<file path="config.mk">
export PLATFORM = ihp-sg13g2
export DESIGN_NAME = data_buffer
export DESIGN_NICKNAME = d
export VERILOG_FILES = /design/src/rtl/data_buffer_pkg.sv /design/src/rtl/data_buffer_stage.sv /design/src/rtl/data_buffer.sv
export SDC_FILE = /design/constraint.sdc
export NUM_CORES = 1
export LEC_CHECK = 0
export BUFFER_PORTS_ARGS = -buffer_cell sg13g2_buf_2
export CAP_MARGIN = 20
export CORE_UTILIZATION = 40
export DETAILED_ROUTE_END_ITERATION = 12
export HOLD_SLACK_MARGIN = 0.02
export PLACE_DENSITY = 0.83
export SKIP_LAST_GASP = 1
export SYNTH_ARGS = -nofsm -noshare
export SYNTH_HDL_FRONTEND = slang
export SYNTH_SLANG_ARGS = --single-unit
</file>
<file path="constraint.sdc">
create_clock -name clk -period 1.7 [get_ports clk]
set_input_delay 0 -clock clk [delete_from_list [all_inputs] [get_ports clk]]
set_output_delay 0 -clock clk [all_outputs]
set_load 0.02 [all_outputs]
</file>
<file path="src/rtl/data_buffer_pkg.sv">
// Shared constants and helpers for the data_buffer shift-register FIFO.
package data_buffer_pkg;

    localparam int DATA_W_DEF = 32;
    localparam int DEPTH_DEF  = 1;

    // Fill counter must represent 0..depth inclusive.
    function automatic int cnt_width(input int depth);
        return $clog2(depth + 1);
    endfunction

endpackage

</file>
<file path="src/rtl/data_buffer_stage.sv">
// One storage stage of data_buffer: a DATA_W register that loads d when en is high.
module data_buffer_stage #(
    parameter int DATA_W = 32
) (
    input  logic              clk,
    input  logic              rst,
    input  logic              en,
    input  logic [DATA_W-1:0] d,
    output logic [DATA_W-1:0] q
);

    logic [DATA_W-1:0] data_q;
    logic [DATA_W-1:0] data_d;

    always_comb begin
        data_d = data_q;
        if (en) begin
            data_d = d;
        end
    end

    always_ff @(posedge clk or negedge rst) begin
        if (!rst) begin
            data_q <= '0;
        end else begin
            data_q <= data_d;
        end
    end

    assign q = data_q;

endmodule

</file>
<file path="src/rtl/data_buffer.sv">
// DEPTH-stage shift-register buffer with a saturating fill counter and o_valid pulse.
// Optional o_full status output is enabled with the DATA_BUFFER_STATUS_EN macro.
module data_buffer
    import data_buffer_pkg::*;
#(
    parameter int DATA_W = DATA_W_DEF,
    parameter int DEPTH  = DEPTH_DEF
) (
    input  logic              clk,
    input  logic              rst,
    input  logic [DATA_W-1:0] i_data,
    input  logic              i_valid,
    input  logic              clear,
    output logic [DATA_W-1:0] o_data,
    output logic              o_valid
`ifdef DATA_BUFFER_STATUS_EN
    ,
    output logic              o_full
`endif
);

    if (DEPTH < 1) begin : g_depth_chk
        $fatal(1, "data_buffer: DEPTH must be at least 1");
    end
    if (DATA_W < 1) begin : g_width_chk
        $fatal(1, "data_buffer: DATA_W must be at least 1");
    end

    localparam int               CNT_W   = cnt_width(DEPTH);
    localparam logic [CNT_W-1:0] CNT_MAX = CNT_W'(DEPTH);

    logic              shift_en;
    logic [DATA_W-1:0] stage_q [DEPTH];

    logic [CNT_W-1:0]  cnt_q;
    logic [CNT_W-1:0]  cnt_d;
    logic              o_valid_q;
    logic              o_valid_d;

    // clear takes priority over an incoming word: no shift, word dropped.
    assign shift_en = i_valid & ~clear;

    for (genvar k = 0; k < DEPTH; k++) begin : g_stage
        if (k == 0) begin : g_head
            data_buffer_stage #(.DATA_W(DATA_W)) u_stage (
                .clk (clk),
                .rst (rst),
                .en  (shift_en),
                .d   (i_data),
                .q   (stage_q[k])
            );
        end else begin : g_body
            data_buffer_stage #(.DATA_W(DATA_W)) u_stage (
                .clk (clk),
                .rst (rst),
                .en  (shift_en),
                .d   (stage_q[k-1]),
                .q   (stage_q[k])
            );
        end
    end

    always_comb begin
        cnt_d     = cnt_q;
        o_valid_d = 1'b0;
        if (clear) begin
            cnt_d = '0;
        end else if (i_valid) begin
            if (cnt_q != CNT_MAX) begin
                cnt_d = cnt_q + CNT_W'(1);
            end
            o_valid_d = (cnt_d == CNT_MAX);
        end
    end

    always_ff @(posedge clk or negedge rst) begin
        if (!rst) begin
            cnt_q     <= '0;
            o_valid_q <= 1'b0;
        end else begin
            cnt_q     <= cnt_d;
            o_valid_q <= o_valid_d;
        end
    end

    assign o_data  = stage_q[DEPTH-1];
    assign o_valid = o_valid_q;

`ifdef DATA_BUFFER_STATUS_EN
    logic full_q;
    logic full_d;

    // Tracks the counter value being loaded so o_full matches counter==DEPTH.
    always_comb begin
        full_d = (cnt_d == CNT_MAX);
    end

    always_ff @(posedge clk or negedge rst) begin
        if (!rst) begin
            full_q <= 1'b0;
        end else begin
            full_q <= full_d;
        end
    end

    assign o_full = full_q;
`endif

endmodule

</file>
==> out/metrics.cfg <==
[clocking]
cts_buffers = 9
cts_tree = done
postCtsSetupBuffers = 0
cts_max_path_buffers = 2
clock_sinks = 33
cts-htree-levels = 3
clock_latency_ns = 0.21
ctsHoldBuffers = 32
path_clk_slew_ns = 0.04
ctsResizeCount = 0
cts-root-buf = buf_4

[sta]
hold_viol = 0
layout_min_cycle_time_ns = 0.833
fmax_mhz = 1200
fin_setup_tns_ns = 0
tightest_slew_ns = 0.219
drv_fanout = 0
skew_ns = 0
rsz0062_at_grt = no
finalSetupViolCount = 0
worst_slack_ns = 0.867
slew_viol_final = 0
max_slew_margin_pct = 91.3
fin_crit_sh_pct = 49.0

[route]
wl_um = 5490
dr_wl_metal4_um = 18
wl_metal3_um = 2300
top_layer = Metal4
antenna_left = 0
drtIter0Drc = 24
wl_metal2_um = 3180
first_pass_iters = 5
vias_per_cell = 4.91
drc_errors = 0
vias = 932
wl_per_cell_um = 28.9

[critical_path]
r2r-start = g_stage[0].g_head.u_stage.q[14]$_DFFE_PN0P_
r2r_slack_ns = 1.26
path_buf_inv = 3
ff2ff_path_depth = 1
worstPathRequired_ns = 1.79
r2r-end = g_stage[0].g_head.u_stage.q[14]$_DFFE_PN0P_
crit_path_start_kind = input pin
cp_top_family = buffers and inverters
cpMostUsedCell = buf_1
cp.arrival_ns = 0.92
crit_path_start = i_valid
cp-end-kind = register
cp_slowest_stage_delay_ns = 0.24
cpMaxStageDelayCell = buf_1
path_cells = buf_2, nor2b_2, buf_1, buf_1, mux2_1
cp_max_fo = 8
critPathKind = in -> reg

[floorplan]
start_util_pct = 41.2
dieWidth_um = 112
core_area_um2 = 5770
dieArea_um2 = 12600
die_height_um = 112
rows = 20
ios = 69
n_tap_cell = 0

[placed_design]
post-place-ws_ns = 0.664
place_congestion = 0.491
io_buffers = 68
dp_hpwl_um = 3850

[logic_synthesis]
netlist_area_um2 = 2380
syn-num-nets = 106
synth_area_per_cell_um2 = 33.9
syn_inst = 70
ys_types = 6
synth_warnings = 1
ys_seq_elements = 33
synth-seq-area-share_pct = 68.1

[grt]
grt_pass1_wl_um = 8080
grtUsageTotal_pct = 6.15
grt_pass1_vias = 1077
grt_overflow_total = 0
antenna_found_initial = 0
grt_max_degree = 9

[cells_and_area]
mostFrequentLayoutCells = buf_2 (69), dfrbpq_1 (33), dlygate4sd3_1 (32), mux2_1 (29), buf_4 (9)
drive_above_1_share_pct = 43.7
fin_nets = 221
area_growth_pct = 51.6
final_common_cell = buf_2
n_antenna_cell = 0

[power]
p_per_area_nw_per_um2 = 536
vdd_drop_max_uv = 1590
power.leakage_nw = 173

[flow_run]
cap_violations = 0

[hold_path]
hold_class = in -> async

[outcome]
status = finished clean

==> through the flow <==
step / area (um^2) / cells / power [W] / hold WS [ns] / utilization [%]
after floorplan: 2380 / 70 / 0.00136 / 0.0970 / -
after global placement: 2910 / 142 / 0.00149 / 0.189 / 50.4
after detailed placement: 2910 / 142 / 0.00150 / 0.191 / 50.4
after CTS: 3600 / 190 / 0.00193 / 0.0283 / 62.4
after global routing: 3600 / 190 / 0.00200 / 0.0220 / 62.4
final: 3600 / 190 / 0.00193 / 0.0319 / 62.4
==> worst max path at each step <==
stage / endpoint / slack, ns / depth (start not counted)
finish: g_stage[0].g_head.u_stage.q[9]$_DFFE_PN0P_ / 0.87 / 5
global placement: g_stage[0].g_head.u_stage.q[31]$_DFFE_PN0P_ / 0.71 / 5
CTS: g_stage[0].g_head.u_stage.q[9]$_DFFE_PN0P_ / 0.88 / 5
global route: g_stage[0].g_head.u_stage.q[17]$_DFFE_PN0P_ / 0.80 / 5
detailed placement: g_stage[0].g_head.u_stage.q[9]$_DFFE_PN0P_ / 0.66 / 5
floorplan: g_stage[0].g_head.u_stage.q[0]$_DFFE_PN0P_ / 1.16 / 4
==> flip-flops by register name, indices dropped and copies added, names as in the netlist <==
| name | cells |
|---|---|
| g_stage.g_head.u_stage.q | 32 |
| o_valid | 1 |
==> cells in the mapped netlist <==
library cell,number,area (um^2)
mux2_1,29,526
nor2b_2,1,12.7
buf_16,3,136
mux2_2,3,59.9
buf_8,1,23.6
dfrbpq_1,33,1620
==> cell type report <==
cell class / instances / area (um^2)
fill: 259 / 2170
clock buffer: 9 / 131
sequential: 33 / 1620
clock inverter: 7 / 38.1
multi-input combinational: 33 / 599
timing repair buffer: 108 / 1220
==> cells by family (layout without fill, tap and decap cells) <==
group                  count (synthesis)  in the layout  synth area share (%)
buffers and inverters                  4            124                  6.72
flip-flops                            33             33                  68.1
multiplexers                          32             32                  24.7
AND/OR/NAND/NOR                        1              1                 0.535
==> report_power, final <==
group,switching (W),internal (W)
Combinational,0.000147,0.000182
Sequential,0.0000387,0.00117
Clock,0.000187,0.000206
Total,0.000373,0.00156
==> routing by layer <==
layer | global-route usage [%] | up-vias
Metal1 | - | 509
Metal2 | 16.6 | 417
Metal3 | 8.94 | 6
Metal4 | 0 | 0
Metal5 | 0 | -
(Power assumes the default switching activity.)
